File: src/rtl/memory_stage.sv
// Pipeline MEM stage: EX/MEM register, data-cache handshake with stall generation,
// load/store lane formatting and the MEM/WB register feeding write-back.
module memory_stage (
  input  logic        clk,
  input  logic        rst,
  input  logic [31:0] aluResultE,
  input  logic [31:0] writeDataE,
  input  logic [31:0] pcPlus4E,
  input  logic [4:0]  rdE,
  input  logic        regWriteE,
  input  logic        memReadE,
  input  logic        memWriteE,
  input  logic [1:0]  resultSrcE,
  input  logic [2:0]  funct3E,
  output logic [31:0] aluResultM,
  output logic [4:0]  rdM,
  output logic        regWriteM,
  output logic        stallM,
  output logic        mem_req,
  output logic        mem_we,
  output logic [31:0] mem_addr,
  output logic [31:0] mem_wdata,
  output logic [3:0]  mem_wstrb,
  input  logic [31:0] mem_rdata,
  input  logic        mem_ready,
  output logic [31:0] resultW,
  output logic [4:0]  rdW,
  output logic        regWriteW,
  output logic        accessErrW,
  output logic [31:0] stallCount
);

  typedef enum logic {S_IDLE, S_BUSY} state_t;

  state_t      r_state;
  state_t      w_stateNext;

  logic [31:0] r_aluResultM;
  logic [31:0] r_writeDataM;
  logic [31:0] r_pcPlus4M;
  logic [4:0]  r_rdM;
  logic        r_regWriteM;
  logic        r_memReadM;
  logic        r_memWriteM;
  logic [1:0]  r_resultSrcM;
  logic [2:0]  r_funct3M;

  logic [31:0] r_resultW;
  logic [4:0]  r_rdW;
  logic        r_regWriteW;
  logic        r_accessErrW;
  logic [31:0] r_stallCount;

  logic        w_memOp;
  logic        w_isByte;
  logic        w_isHalf;
  logic        w_isWord;
  logic        w_badF3;
  logic        w_misaligned;
  logic        w_err;
  logic        w_memOk;
  logic [7:0]  w_loadByte;
  logic [15:0] w_loadHalf;
  logic [31:0] w_loadData;
  logic [31:0] w_result;

  // EX/MEM register: frozen while the cache access is outstanding
  always_ff @(posedge clk) begin
    if (rst) begin
      r_aluResultM <= '0;
      r_writeDataM <= '0;
      r_pcPlus4M   <= '0;
      r_rdM        <= '0;
      r_regWriteM  <= 1'b0;
      r_memReadM   <= 1'b0;
      r_memWriteM  <= 1'b0;
      r_resultSrcM <= '0;
      r_funct3M    <= '0;
    end else if (!stallM) begin
      r_aluResultM <= aluResultE;
      r_writeDataM <= writeDataE;
      r_pcPlus4M   <= pcPlus4E;
      r_rdM        <= rdE;
      r_regWriteM  <= regWriteE;
      r_memReadM   <= memReadE;
      r_memWriteM  <= memWriteE;
      r_resultSrcM <= resultSrcE;
      r_funct3M    <= funct3E;
    end
  end

  always_comb begin
    w_isByte = 1'b0;
    w_isHalf = 1'b0;
    w_isWord = 1'b0;
    w_badF3  = 1'b0;
    case (r_funct3M)
      3'b000, 3'b100: w_isByte = 1'b1;
      3'b001, 3'b101: w_isHalf = 1'b1;
      3'b010:         w_isWord = 1'b1;
      default:        w_badF3  = 1'b1;
    endcase
  end

  assign w_memOp      = r_memReadM | r_memWriteM;
  assign w_misaligned = (w_isHalf & r_aluResultM[0]) | (w_isWord & (r_aluResultM[1:0] != 2'b00));
  assign w_err        = w_memOp & (w_badF3 | w_misaligned);
  assign w_memOk      = w_memOp & ~w_err;

  // The request is purely a function of the EX/MEM register; a completed op is
  // replaced in the same edge, so it can never be re-issued.
  assign mem_req  = w_memOk;
  assign stallM   = mem_req & ~mem_ready;
  assign mem_we   = w_memOk & r_memWriteM;
  assign mem_addr = {r_aluResultM[31:2], 2'b00};

  always_comb begin
    mem_wdata = r_writeDataM;
    mem_wstrb = 4'b0000;
    if (w_isByte) begin
      mem_wdata = {4{r_writeDataM[7:0]}};
    end else if (w_isHalf) begin
      mem_wdata = {2{r_writeDataM[15:0]}};
    end
    if (w_memOk && r_memWriteM) begin
      if (w_isByte) begin
        mem_wstrb = 4'b0001 << r_aluResultM[1:0];
      end else if (w_isHalf) begin
        mem_wstrb = r_aluResultM[1] ? 4'b1100 : 4'b0011;
      end else begin
        mem_wstrb = 4'b1111;
      end
    end
  end

  always_comb begin
    w_loadByte = mem_rdata[7:0];
    case (r_aluResultM[1:0])
      2'b00: w_loadByte = mem_rdata[7:0];
      2'b01: w_loadByte = mem_rdata[15:8];
      2'b10: w_loadByte = mem_rdata[23:16];
      2'b11: w_loadByte = mem_rdata[31:24];
      default: w_loadByte = mem_rdata[7:0];
    endcase
  end

  assign w_loadHalf = r_aluResultM[1] ? mem_rdata[31:16] : mem_rdata[15:0];

  // funct3[2] selects zero-extension (LBU/LHU)
  always_comb begin
    w_loadData = mem_rdata;
    if (w_isByte) begin
      w_loadData = r_funct3M[2] ? {24'h0, w_loadByte} : {{24{w_loadByte[7]}}, w_loadByte};
    end else if (w_isHalf) begin
      w_loadData = r_funct3M[2] ? {16'h0, w_loadHalf} : {{16{w_loadHalf[15]}}, w_loadHalf};
    end
  end

  always_comb begin
    w_result = r_aluResultM;
    case (r_resultSrcM)
      2'b01:   w_result = w_loadData;
      2'b10:   w_result = r_pcPlus4M;
      default: w_result = r_aluResultM;
    endcase
  end

  always_ff @(posedge clk) begin
    if (rst) begin
      r_state <= S_IDLE;
    end else begin
      r_state <= w_stateNext;
    end
  end

  always_comb begin
    w_stateNext = r_state;
    case (r_state)
      S_IDLE: if (mem_req && !mem_ready) w_stateNext = S_BUSY;
      S_BUSY: if (mem_ready || !mem_req) w_stateNext = S_IDLE;
      default: w_stateNext = S_IDLE;
    endcase
  end

  // MEM/WB register: a stalled cycle retires a bubble
  always_ff @(posedge clk) begin
    if (rst) begin
      r_resultW    <= '0;
      r_rdW        <= '0;
      r_regWriteW  <= 1'b0;
      r_accessErrW <= 1'b0;
    end else if (stallM) begin
      r_regWriteW  <= 1'b0;
      r_accessErrW <= 1'b0;
    end else begin
      r_resultW    <= w_result;
      r_rdW        <= r_rdM;
      r_regWriteW  <= r_regWriteM & ~w_err;
      r_accessErrW <= w_err;
    end
  end

  always_ff @(posedge clk) begin
    if (rst) begin
      r_stallCount <= '0;
    end else if (stallM) begin
      r_stallCount <= r_stallCount + 32'd1;
    end
  end

  assign aluResultM = r_aluResultM;
  assign rdM        = r_rdM;
  assign regWriteM  = r_regWriteM;
  assign resultW    = r_resultW;
  assign rdW        = r_rdW;
  assign regWriteW  = r_regWriteW;
  assign accessErrW = r_accessErrW;
  assign stallCount = r_stallCount;

endmodule
File: config.mk
export PLATFORM = ihp-sg13g2
export DESIGN_NAME = memory_stage
export DESIGN_NICKNAME = d
export VERILOG_FILES = /design/src/rtl/memory_stage.sv
export SDC_FILE = /design/constraint.sdc
export NUM_CORES = 1
export LEC_CHECK = 0
export ABC_CLOCK_PERIOD_IN_PS = 2000
export BUFFER_PORTS_ARGS = -buffer_cell sg13g2_buf_2
export CAP_MARGIN = 15
export CORE_MARGIN = 20
export CORE_UTILIZATION = 53
export DETAILED_ROUTE_END_ITERATION = 16
export PLACE_DENSITY = 0.82
export SLEW_MARGIN = 0
export SYNTH_ARGS = -nofsm -noshare
export SYNTH_HDL_FRONTEND = slang
export SYNTH_SLANG_ARGS = --single-unit
File: constraint.sdc
create_clock -name clk -period 2 [get_ports clk]
set_clock_uncertainty 0.2 [all_clocks]
set_input_delay 0.4 -clock clk [delete_from_list [all_inputs] [get_ports clk]]
set_output_delay 0.4 -clock clk [all_outputs]
set_load 0.1 [all_outputs]
Word level (Yosys, flattened, before mapping)
Cells that the tools add are included.
{ "classes": {"reduce_logical": 8, "n_shift": 1, "muxes": 17, "mul": 0, "div": 0, "n_eq_ne": 9, "add_sub_neg": 1, "bitwise_logic": 12, "order_cmp": 0} }
{ "op_table": {"columns": ["cell", "n"], "rows": [
  ["32-bit two-way mux", 6],
  ["32-bit one-hot mux with 2 select lines", 1],
  ["32-bit by 1-bit adder with 32-bit output, second input constant", 1],
  ["8-bit one-hot mux with 4 select lines", 1],
  ["16-bit two-way mux", 1],
  ["4-bit two-way mux", 4],
  ["1-bit AND", 7],
  ["2-bit == test, second input constant", 3],
  ["3-bit == test, second input constant", 2],
  ["2-bit OR reduction", 3],
  ["5-bit OR reduction", 1],
  ["2-bit by 1-bit == test with 1-bit output, second input constant", 2],
  ["1-bit two-way mux", 4],
  ["1-bit by 2-bit << shifter with 4-bit output, first input constant", 1],
  ["3-bit by 1-bit == test with 1-bit output, second input constant", 1],
  ["3-bit by 2-bit == test with 1-bit output, second input constant", 1],
  ["3-bit logical NOT", 1],
  ["1-bit bitwise OR", 3],
  ["2-bit logical NOT", 1],
  ["1-bit inverter", 2],
  ["2-bit nonzero test", 1],
  ["1-bit logical AND", 1]
]} }
{ "word_totals": {"mem_bits_rw": 0, "input_bits": 144, "out_inout_bits": 180, "rom_bits": 0, "regBits": 180, "memories": 0, "word_cells": 62, "latchBits": 0} }

Logic depth before layout (Yosys ltp)
Gate-level depths: netlist of the first run.
{ "depth": {"word_depth": 11, "depth_mapped": 13, "depth_no_buf": 8} }

Worst setup path after synthesis of the first run
Ideal clock, no wire load.
{ "synth_path": {"kind": "register -> output", "from": "register r_aluResultM[1], in the netlist aluResultM[1]", "to": "output mem_wstrb[2]", "t_required_ns": 1.400, "path_stages_with_launch": 7, "path_buffers": 3, "path_slack_ns": -0.641, "arrival_time_ns": 2.041, "cell_sequence": "dfrbpq_1 > buf_8 > nor2b_1 > buf_1 > buf_1 > a21oi_1 > nor3_1"} }
{ "synth_between": {"elab_chain_cells": 9, "word_cells_on_any_way": 13, "classes_between": "shift (1); mux (4); bitwise (6); reduce/logical (2)"} }
{ "synth_rtl": {"columns": ["element", "line", "text"], "rows": [
  ["start, declared", "38", "logic [31:0] r_aluResultM;"],
  ["start signal, assigned", "80", "r_aluResultM <= aluResultE;"],
  ["2-bit nonzero test", "106", "assign w_misaligned = (w_isHalf & r_aluResultM[0]) | (w_isWord & (r_aluResultM[1:0] != 2'b00));"],
  ["1-bit AND", "106", null],
  ["1-bit bitwise OR", "106", null],
  ["1-bit bitwise OR", "107", "assign w_err = w_memOp & (w_badF3 | w_misaligned);"],
  ["1-bit AND", "107", null],
  ["1-bit inverter", "108", "assign w_memOk = w_memOp & ~w_err;"],
  ["1-bit AND", "108", null],
  ["1-bit logical AND", "125", "if (w_memOk && r_memWriteM) begin"],
  ["4-bit two-way mux (*)", "125", null],
  ["end, declared", "23", "output logic [3:0] mem_wstrb,"]
]} }
Mark *: on every way between the ends. The rest lies on a longest branch, timed or not.

Worst setup path after layout of the first run
{ "layout_path": {"from": "register r_aluResultM[1], in the netlist aluResultM[1]", "to": "output stallM"} }
{ "layout_between": {"elab_chain_cells": 8} }
{ "layout_rtl": {"columns": ["element", "line", "text"], "rows": [
  ["2-bit nonzero test", "106", null],
  ["1-bit AND", "106", null],
  ["1-bit bitwise OR", "106", null],
  ["1-bit bitwise OR", "107", null],
  ["1-bit AND", "107", null],
  ["1-bit inverter", "108", null],
  ["1-bit AND", "108", null],
  ["1-bit AND", "113", "assign stallM = mem_req & ~mem_ready;"],
  ["end, declared", "18", "output logic stallM,"]
]} }
Every way passes these cells.

==> flow_metrics.py, run 1 <==
metrics = {
    "floorplanning": {
        "dieWidth_microns": 224.9,
        "ioPinCount": 324,
        "core_sq_mm": 0.03344,
        "n_tap_cell": 0,
        "initial_utilization": 0.5415,
        "die_y_microns": 224.9,
        "die_area_sq_mm": 0.05056,
        "rows": 48,
    },
    "timing": {
        "relSlewSlack": 0.8574,
        "worst_pin_slew_ns": 0.3577,
        "setup_viol_count_final": 0,
        "period_share": 0.9687,
        "fmax_mhz": 516.1,
        "fanout_violations": 1,
        "grt_setup_unrepaired": "true",
        "fin_ws_ns": 0.06253,
        "maxSlewViolCount": 0,
        "finalHoldViolations": 0,
        "fin_crit_ns": 1.937,
    },
    "grt": {
        "grt_usage": 0.1308,
        "grt_max_degree": 17,
        "grt_pass1_vias": 10280,
        "antenna_found_initial": 0,
        "use_metal3": 0.1895,
        "use_metal4": 0.009837,
        "use_metal2": 0.3423,
        "grt-busiest-layer": "Metal2",
        "grt_pass1_wl_microns": 76380,
        "grt-ovfl-total": 0,
    },
    "route": {
        "wl_per_cell_microns": 28.39,
        "ant_nets": 0,
        "avgViaCountPerCell": 5.792,
        "drc": 0,
        "wl_metal3_microns": 21150,
        "firstDrtPassIters": 4,
        "routed_wl_microns": 51480,
        "dr_total_vias": 10500,
        "wl_metal4_microns": 3379,
        "drtIter0Drc": 857,
        "wl_metal2_microns": 26910,
    },
    "setup_path": {
        "reg2reg_from": "r_funct3M[0]",
        "cp.arrival_ns": 1.34,
        "crit_start": "aluResultM[1]",
        "crit_buf_inv": 3,
        "worst_ep_required_time_ns": 1.40,
        "cp_top_family": "simple AND/OR/NAND/NOR gates",
        "max_stage_delay_ns": 0.23,
        "crit_path_end_kind": "primary output",
        "crit_path_frequent_cell": "inv_8",
        "path_max_fanout": 7,
        "crit_path_cell_trace": "or4_1 > a21o_2 > inv_8 > nand2_2 > inv_8 > buf_16",
        "critPathSlowestCell": "or4_1",
        "worstSetupPathType": "reg2out",
        "start_kind": "flop",
    },
    "logic_synthesis": {
        "yosysUniqueCellTypes": 39,
        "ys_warn_count": 1,
        "netlist_area_sq_mm": 0.01811,
        "netlist_instances": 1160,
        "synth_seq_cells": 180,
        "synth.avg_cell_area_sq_um": 15.61,
        "ys_seq_area_frac": 0.4869,
    },
    "status": {
        "violations": "max-fanout violations",
        "status": "finished with violations",
    },
    "finish": {
        "fin_nets": 1947,
        "final_util": 0.7778,
        "areaGrowthSynthToFinish_pct": 43.64,
        "n_antenna_cell": 0,
        "drive_above_1_share": 0.2256,
        "fin_cells": 1813,
    },
    "power_and_ir_drop": {
        "p_leak_nw": 689.8,
        "ir_drop_mv": 8.264,
        "power_mw": 11.15,
        "power.density_mw_per_mm2": 428.8,
    },
    "place": {
        "place_inst": 1667,
        "dpl.hpwl_microns": 39290,
        "portBuffers": 321,
        "gp_congestion": 0.6016,
        "dp_slack_ns": 0.1283,
    },
    "worst_hold_path": {
        "worstHoldPathType": "in2reg",
        "hp-start": "writeDataE[4]",
    },
    "clocking": {
        "clk_pin_slew_worst_paths_ns": 0.03,
        "cts_buffers": 49,
        "cts_tree": "built",
        "cts_htree_levels": 5,
        "clk_latency_ns": 0.37,
        "clockBufferDepth": 3,
        "cts_sinks": 180,
        "cts_root_buf": "buf_8",
    },
    "flow_run": {
        "cap_violations": 0,
    },
}
==> where the power goes <==
part           switching (mW)  internal [mW]
Combinational            1.53          0.752
Sequential              0.128           5.16
Clock                    1.20           2.39
==> final cells by class <==
class                      instances  area, sq um
sequential                       180         8823
multi-input combinational        796         7669
fill                            1384         7430
timing repair buffer             547         6347
clock buffer                      49         1504
tie                              182         1321
inverter                          47        283.0
clock inverter                    12        65.32
==> cell usage in the layout (no fill, tap or decap), types with 18 or more instances in the layout <==
cell type	n
dlygate4sd3_1	76
dfrbpq_1	177
nand4_1	19
a21oi_1	153
a221oi_1	44
buf_16	42
mux2_1	39
buf_1	130
tiehi	180
nor2_1	40
buf_8	39
inv_1	56
buf_2	302
a21o_1	18
and2_1	20
nand3_1	19
o21ai_1	55
nand2_1	278
==> per-stage QoR <==
step           setup TNS (ns)  hold slack (ns)  area [sq um]
2_1_floorplan        -0.04956          0.07257         19450
3_3_place_gp                0          0.07056         23020
3_5_place_dp                0          0.08462         23020
4_1_cts             -0.002164         0.001067         25850
5_1_grt               -0.1043        -0.002539         26010
6_report                    0          0.01798         26010
==> final timing paths <==
check                    endpoint  slack (ns)  cells past startpoint
hold / removal    r_writeDataM[4]        0.02                      3
setup reg to reg   aluResultM[16]        0.09                     10
setup / recovery           stallM        0.06                      6
hold reg to reg         regWriteW        0.08                      2
==> tightest hold or removal path, cell delays in order <==
cell and delay, ns:
buf_2 0.06, nand2_1 0.04, a21oi_1 0.06
==> sequential cells by signal, summed over array words and instances, names as in the netlist <==
register and flops:
accessErrW 1, aluResultM 32, r_funct3M 3, r_memReadM 1, r_memWriteM 1, r_pcPlus4M 32, r_resultSrcM 2, r_writeDataM 32
rdM 5, rdW 5, regWriteM 1, regWriteW 1, resultW 32, stallCount 32
==> layer usage <==
layer / up-vias / share of wire
Metal5: - / 0.00089
Metal4: 5 / 0.066
Metal3: 471 / 0.41
Metal2: 4847 / 0.52
Metal1: 5178 / -
==> cells in the mapped netlist (all sizes together) <==
cell type	n	area share
nand2	280	0.11
dfrbpq	180	0.49
a21oi	154	0.077
buf	135	0.076
o21ai	55	0.028
inv	47	0.015
a221oi	44	0.035
nor2	44	0.018
mux2	39	0.039
and2	21	0.011
a21o	19	0.013
nand3	19	0.0095
nand4	19	0.011
nor3	16	0.0080
nor2b	14	0.0070
xnor2	14	0.011
a22oi	12	0.0072
nand2b	10	0.0050
or3	9	0.0063
nor4	8	0.0048
xor2	8	0.0064
and4	3	0.0024
and3	2	0.0014
mux4	2	0.0042
or4	2	0.0016
nand3b	1	0.00070
or2	1	0.00050
tiehi	1	0.00040
tielo	1	0.00040
==> timing repair <==
item / CTS / global route
resized for setup: 18 / 9
pin swaps: 2 / 2
hold buffers: 73 / 3
setup buffers: 0 / 10
endpoints found under the hold margin: 73 / 3
endpoints found under the setup margin: 23 / 24
==> logic make-up after synthesis <==
kind of cell           synth area share
buffers and inverters           0.09108
multiplexers                    0.04328
AND/OR/NAND/NOR                  0.1995
flip-flops                       0.4869
XOR/XNOR                        0.01763
AO/OA/AOI/OAI                    0.1608
other                         0.0008015
No activity file was read; power rests on OpenSTA's default activity.
==> inputs of run 2 (changes only) <==
--- a/config.mk
+++ b/config.mk
@@ -5,11 +5,12 @@
 export SDC_FILE = /design/constraint.sdc
 export NUM_CORES = 1
 export LEC_CHECK = 0
+export ABC_AREA = 1
 export ABC_CLOCK_PERIOD_IN_PS = 2000
 export BUFFER_PORTS_ARGS = -buffer_cell sg13g2_buf_2
 export CAP_MARGIN = 15
 export CORE_MARGIN = 20
-export CORE_UTILIZATION = 53
+export CORE_UTILIZATION = 52
 export DETAILED_ROUTE_END_ITERATION = 16
 export PLACE_DENSITY = 0.82
 export SLEW_MARGIN = 0
==> flow_metrics.py, run 2 <==
metrics = {
    "status": {
        "status": "finished with violations",
        "violations": "max-fanout violations",
    },
    "place": {
        "place_inst": 1590,
        "gp_congestion": 0.6175,
        "dpl.hpwl_microns": 36200,
        "dp_slack_ns": -0.02074,
        "portBuffers": 321,
    },
    "clocking": {
        "cts_htree_levels": 5,
        "cts_root_buf": "buf_8",
        "cts_sinks": 180,
        "clockBufferDepth": 3,
        "cts_tree": "built",
        "clk_latency_ns": 0.37,
        "cts_buffers": 49,
        "clk_pin_slew_worst_paths_ns": 0.03,
    },
    "worst_hold_path": {
        "hp-start": "aluResultE[5]",
        "whs_path_depth": 3,
        "worstHoldPathType": "in2reg",
        "holdPathEnd": "aluResultM[5]",
    },
    "logic_synthesis": {
        "synthFlopType": "dfrbpq_1",
        "synthTopCellsByArea": "dfrbpq_1 (54%), o21ai_1 (9.6%), a21oi_1 (8.8%)",
        "synth_area_leader_cell": "dfrbpq_1",
        "netlist_area_sq_mm": 0.01632,
        "ys_warn_count": 1,
        "synth.avg_cell_area_sq_um": 15.11,
        "synth_top_area_share": 0.5403,
        "ys_seq_area_frac": 0.5403,
        "synth_most_common_cell": "dfrbpq_1",
        "yosysUniqueCellTypes": 30,
        "netlist_instances": 1080,
        "ys_top_cells_by_count": "dfrbpq_1 (180), o21ai_1 (172), inv_1 (160), a21oi_1 (159), buf_1 (114)",
        "synth_seq_cells": 180,
    },
    "finish": {
        "layout_common_cells": "buf_2 (313), tiehi (180), o21ai_1 (172)",
        "fin_cells": 1745,
        "fin_nets": 1879,
        "drive_above_1_share": 0.2436,
        "n_antenna_cell": 0,
        "areaGrowthSynthToFinish_pct": 49.99,
        "final_common_cell": "buf_2",
    },
    "setup_path": {
        "worst_ep_required_time_ns": 2.05,
        "start_kind": "flop",
        "max_stage_delay_ns": 0.22,
        "cp_top_family": "simple AND/OR/NAND/NOR gates",
        "r2r_end": "stallCount[30]",
        "cp.arrival_ns": 2.01,
        "crit_path_end_kind": "flop",
        "critPathSlowestCell": "dfrbpq_2",
        "r2r_slack_ns": 0.03,
        "path_max_fanout": 8,
        "crit_path_cell_trace": "nor2_2 > nand2_2 > nand2_2 > nand3_1 > buf_2 > nor3_2 > nand3_1 > nor3_2 > nand3_1 > buf_1 > nor3_2 > nand3_1 > nand2_1 > nand2_1 > nor2b_1",
        "worstSetupPathType": "reg2reg",
        "crit_path_frequent_cell": "nand3_1",
        "reg2regPathDepth": 15,
        "reg2reg_from": "aluResultM[0]",
        "crit_buf_inv": 2,
    },
    "route": {
        "drc": 0,
        "dr_total_vias": 9775,
        "firstDrtPassIters": 5,
        "routed_wl_microns": 48750,
        "wl_per_cell_microns": 27.94,
        "avgViaCountPerCell": 5.602,
        "ant_nets": 0,
        "drtIter0Drc": 664,
    },
    "timing": {
        "fin_crit_ns": 1.969,
        "relSlewSlack": 0.8594,
        "setup_viol_count_final": 0,
        "period_share": 0.9843,
        "finalHoldViolations": 0,
        "worst_pin_slew_ns": 0.3526,
        "grt_setup_unrepaired": "true",
        "fin_ws_ns": 0.03130,
        "fanout_violations": 1,
        "maxSlewViolCount": 0,
        "fmax_mhz": 508.0,
    },
    "floorplanning": {
        "initial_utilization": 0.5314,
        "die_y_microns": 217.2,
        "die_area_sq_mm": 0.04716,
        "dieWidth_microns": 217.2,
        "n_tap_cell": 0,
        "ioPinCount": 324,
        "core_sq_mm": 0.03071,
        "rows": 46,
    },
    "grt": {
        "grt_pass1_wl_microns": 72060,
        "grt_usage": 0.1344,
        "grt_pass1_vias": 9659,
        "antenna_found_initial": 0,
        "grt-ovfl-total": 0,
        "grt_max_degree": 17,
    },
    "power_and_ir_drop": {
        "p_leak_nw": 611.0,
        "power_mw": 11.47,
        "power.density_mw_per_mm2": 468.6,
        "ir_drop_mv": 7.137,
    },
    "flow_run": {
        "cap_violations": 0,
    },
}
==> run 2: worst max-delay path by stage <==
stage | cells past startpoint | slack, ns | start | endpoint
after floorplan | 8 | -0.14 | aluResultM[1] | mem_wstrb[2]
after global placement | 12 | 0.06 | mem_ready | stallCount[28]
after detailed placement | 12 | -0.02 | mem_ready | stallCount[28]
after CTS | 7 | 0.0007 | r_funct3M[1] | mem_wdata[15]
after global routing | 15 | -0.06 | aluResultM[0] | stallCount[30]
final | 15 | 0.03 | aluResultM[0] | stallCount[30]
==> run 2: report_power, final <==
| part | switching [mW] | internal, mW | total (mW) |
|---|---|---|---|
| Sequential | 0.142 | 5.23 | 5.37 |
| Combinational | 1.79 | 0.737 | 2.53 |
| Clock | 1.18 | 2.39 | 3.58 |
| Total | 3.11 | 8.36 | 11.5 |
==> run 2: repair_timing <==
action / in CTS / in global routing
endpoints found under the hold margin: 78 / 3
gates resized for setup: 12 / 13
setup endpoints to repair: 26 / 35
setup buffers: 1 / 12
pin swaps: 6 / 7
gates cloned: 0 / 0
hold buffers: 78 / 3
==> run 2: worst min-delay path, stage by stage <==
cell	delay (ns)
buf_2	0.06
inv_1	0.03
a21oi_1	0.06
==> run 2: layer usage <==
metal | track usage | vias up | wire length [microns]
Metal1 | - | 4868 | -
Metal2 | 0.3498 | 4481 | 25350
Metal3 | 0.1964 | 424 | 20280
Metal4 | 0.009597 | 2 | 3109
Metal5 | 0 | - | 18
==> run 2: metrics by stage <==
stage               TNS (ns)    util  cell area, sq um  hold WS, ns
floorplan            -0.6515       -             17700      0.06971
global placement           0  0.6962             21380      0.08166
detailed placement  -0.03352  0.6962             21380      0.08703
CTS                        0  0.7909             24290    0.0008014
global route         -0.1807  0.7970             24480    0.0001675
finish                     0  0.7970             24480      0.01599
==> run 2: final cells by class <==
| type | instances | area (sq um) |
|---|---|---|
| multi-input combinational | 619 | 5788 |
| fill | 1212 | 6234 |
| inverter | 161 | 880.0 |
| clock inverter | 12 | 65.32 |
| tie | 182 | 1321 |
| clock buffer | 49 | 1504 |
| timing repair buffer | 542 | 6087 |
| sequential | 180 | 8834 |
==> run 2: kinds of logic after synthesis <==
group                  synth area share
AO/OA/AOI/OAI                    0.2309
buffers and inverters            0.1077
flip-flops                       0.5403
multiplexers                   0.008894
other                         0.0008894
AND/OR/NAND/NOR                  0.1113
==> inputs of run 3 (changes only) <==
--- a/config.mk
+++ b/config.mk
@@ -12,8 +12,10 @@
 export CORE_MARGIN = 20
 export CORE_UTILIZATION = 52
 export DETAILED_ROUTE_END_ITERATION = 16
+export MAX_ROUTING_LAYER = Metal4
 export PLACE_DENSITY = 0.82
-export SLEW_MARGIN = 0
+export REMOVE_ABC_BUFFERS = 1
+export SLEW_MARGIN = 25
 export SYNTH_ARGS = -nofsm -noshare
 export SYNTH_HDL_FRONTEND = slang
 export SYNTH_SLANG_ARGS = --single-unit
==> flow_metrics.py, run 3 (synthesized netlist as in run 2, its figures left out) <==
metrics = {
    "status": {
        "status": "finished with violations",
        "violations": "max-fanout violations",
    },
    "finish": {
        "design_area_sq_mm": 0.02455,
        "areaGrowthSynthToFinish_pct": 50.43,
        "n_antenna_cell": 0,
        "final_util": 0.7993,
        "drive_above_1_share": 0.2376,
        "fin_nets": 1885,
        "layout_common_cells": "buf_2 (315), tiehi (180), dfrbpq_1 (178)",
        "final_common_cell": "buf_2",
        "fin_cells": 1751,
    },
    "clocking": {
        "clk_latency_ns": 0.38,
        "cts_tree": "built",
        "clk_pin_slew_worst_paths_ns": 0.03,
        "cts_buffers": 49,
        "cts_sinks": 180,
        "clockBufferDepth": 3,
        "cts_root_buf": "buf_8",
        "cts_htree_levels": 5,
    },
    "timing": {
        "relSlewSlack": 0.8650,
        "tns_ns": 0,
        "fanout_violations": 1,
        "setup_viol_count_final": 0,
        "worst_pin_slew_ns": 0.3385,
        "finalHoldViolations": 0,
        "fmax_mhz": 511.9,
        "grt_setup_unrepaired": "true",
        "period_share": 0.9767,
        "fin_crit_ns": 1.953,
        "maxSlewViolCount": 0,
    },
    "floorplanning": {
        "initial_utilization": 0.5314,
        "core_sq_mm": 0.03071,
        "die_area_sq_mm": 0.04716,
        "ioPinCount": 324,
        "n_tap_cell": 0,
        "rows": 46,
        "die_y_microns": 217.2,
        "dieWidth_microns": 217.2,
    },
    "route": {
        "wl_per_cell_microns": 28.36,
        "firstDrtPassIters": 4,
        "drc": 0,
        "dr_total_vias": 9908,
        "ant_nets": 0,
        "wl_metal3_microns": 20410,
        "wl_metal4_microns": 3719,
        "drtIter0Drc": 777,
        "avgViaCountPerCell": 5.658,
        "routed_wl_microns": 49670,
        "wl_metal2_microns": 25540,
    },
    "setup_path": {
        "crit_path_end_kind": "flop",
        "worst_ep_required_time_ns": 2.05,
        "start_kind": "flop",
        "worstSetupPathType": "reg2reg",
        "cp.arrival_ns": 2.01,
        "path_max_fanout": 5,
    },
    "grt": {
        "grt_pass1_vias": 10030,
        "grt_max_degree": 17,
        "antenna_found_initial": 0,
        "grt_pass1_wl_microns": 74140,
        "grt-ovfl-total": 0,
        "grt_usage": 0.1903,
    },
    "worst_hold_path": {
        "worstHoldPathType": "in2reg",
    },
    "place": {
        "dpl.hpwl_microns": 35880,
        "gp_congestion": 0.7827,
        "dpl_cell_area_sq_mm": 0.02140,
        "portBuffers": 321,
        "place_inst": 1593,
    },
    "flow_run": {
        "cap_violations": 0,
    },
    "power_and_ir_drop": {
        "power_mw": 11.50,
        "power.density_mw_per_mm2": 468.3,
        "p_leak_nw": 619.3,
        "ir_drop_mv": 10.09,
    },
}
## run 3: changes by cell type in the layout (fill, tap and decap cells not counted), moves of 3 or more
cell | before | now
nand2_2 | 6 | 2
buf_1 | 119 | 122
dfrbpq_1 | 171 | 178
dlygate4sd3_1 | 81 | 85
nand2_1 | 79 | 83
dfrbpq_2 | 9 | 2
buf_8 | 39 | 34
## run 3: metal layers
layer / part of all wire / vias to the layer above / track usage
Metal5: 0 / - / -
Metal4: 0.075 / 0 / 0.01957
Metal3: 0.41 / 472 / 0.2018
Metal2: 0.51 / 4562 / 0.3463
Metal1: - / 4874 / -
## run 3: repair_timing
action                     CTS  global route
hold endpoints to repair    85             1
setup endpoints to repair   21            33
hold buffers                84             1
resized for setup           11            15
setup buffers                5             7
pin swaps                    3             6
## run 3: layout make-up
| cell class | count | area (sq um) |
|---|---|---|
| Timing Repair Buffer | 548 | 6165 |
| Clock inverter | 12 | 65.32 |
| Inverter | 161 | 880.0 |
| Sequential cell | 180 | 8822 |
| Clock buffer | 49 | 1504 |
| Tie cell | 182 | 1321 |
| Multi-Input combinational cell | 619 | 5793 |
| Fill cell | 1147 | 6164 |
## run 3: critical path: stages (launching register included)
cell and delay (ns):
dfrbpq_1 0.21, nand2_1 0.12, nor3_2 0.11, nand2b_1 0.12, nor3_2 0.13, nand3_1 0.14, nor3_2 0.14, nand3_1 0.13
buf_4 0.11, nor4_2 0.11, buf_2 0.13, inv_2 0.04, nor2b_2 0.06, nor2_1 0.04, nor2_1 0.04
## run 3: final timing paths
check	depth (start not counted)	endpoint	slack (ns)	from
worst min-delay path	3	r_pcPlus4M[6]	0.01	pcPlus4E[6]
worst max-delay path	14	stallCount[28]	0.05	stallCount[1]
worst max register to register	14	stallCount[28]	0.05	stallCount[1]
worst min register to register	2	r_memReadM	0.10	r_memReadM
## run 3: per-stage QoR
stage	hold slack (ns)	setup slack, ns
after floorplan	0.07103	-7.328
after global placement	0.08829	0.02338
after detailed placement	0.09580	-0.02911
after CTS	0.002254	0.0002633
after global routing	0.002526	-0.09418
final	0.01450	0.04667
## run 3: power breakdown
part           internal, mW  switching, mW
registers              5.23          0.144
clock network          2.39           1.20
logic                 0.737           1.80
total                  8.36           3.14
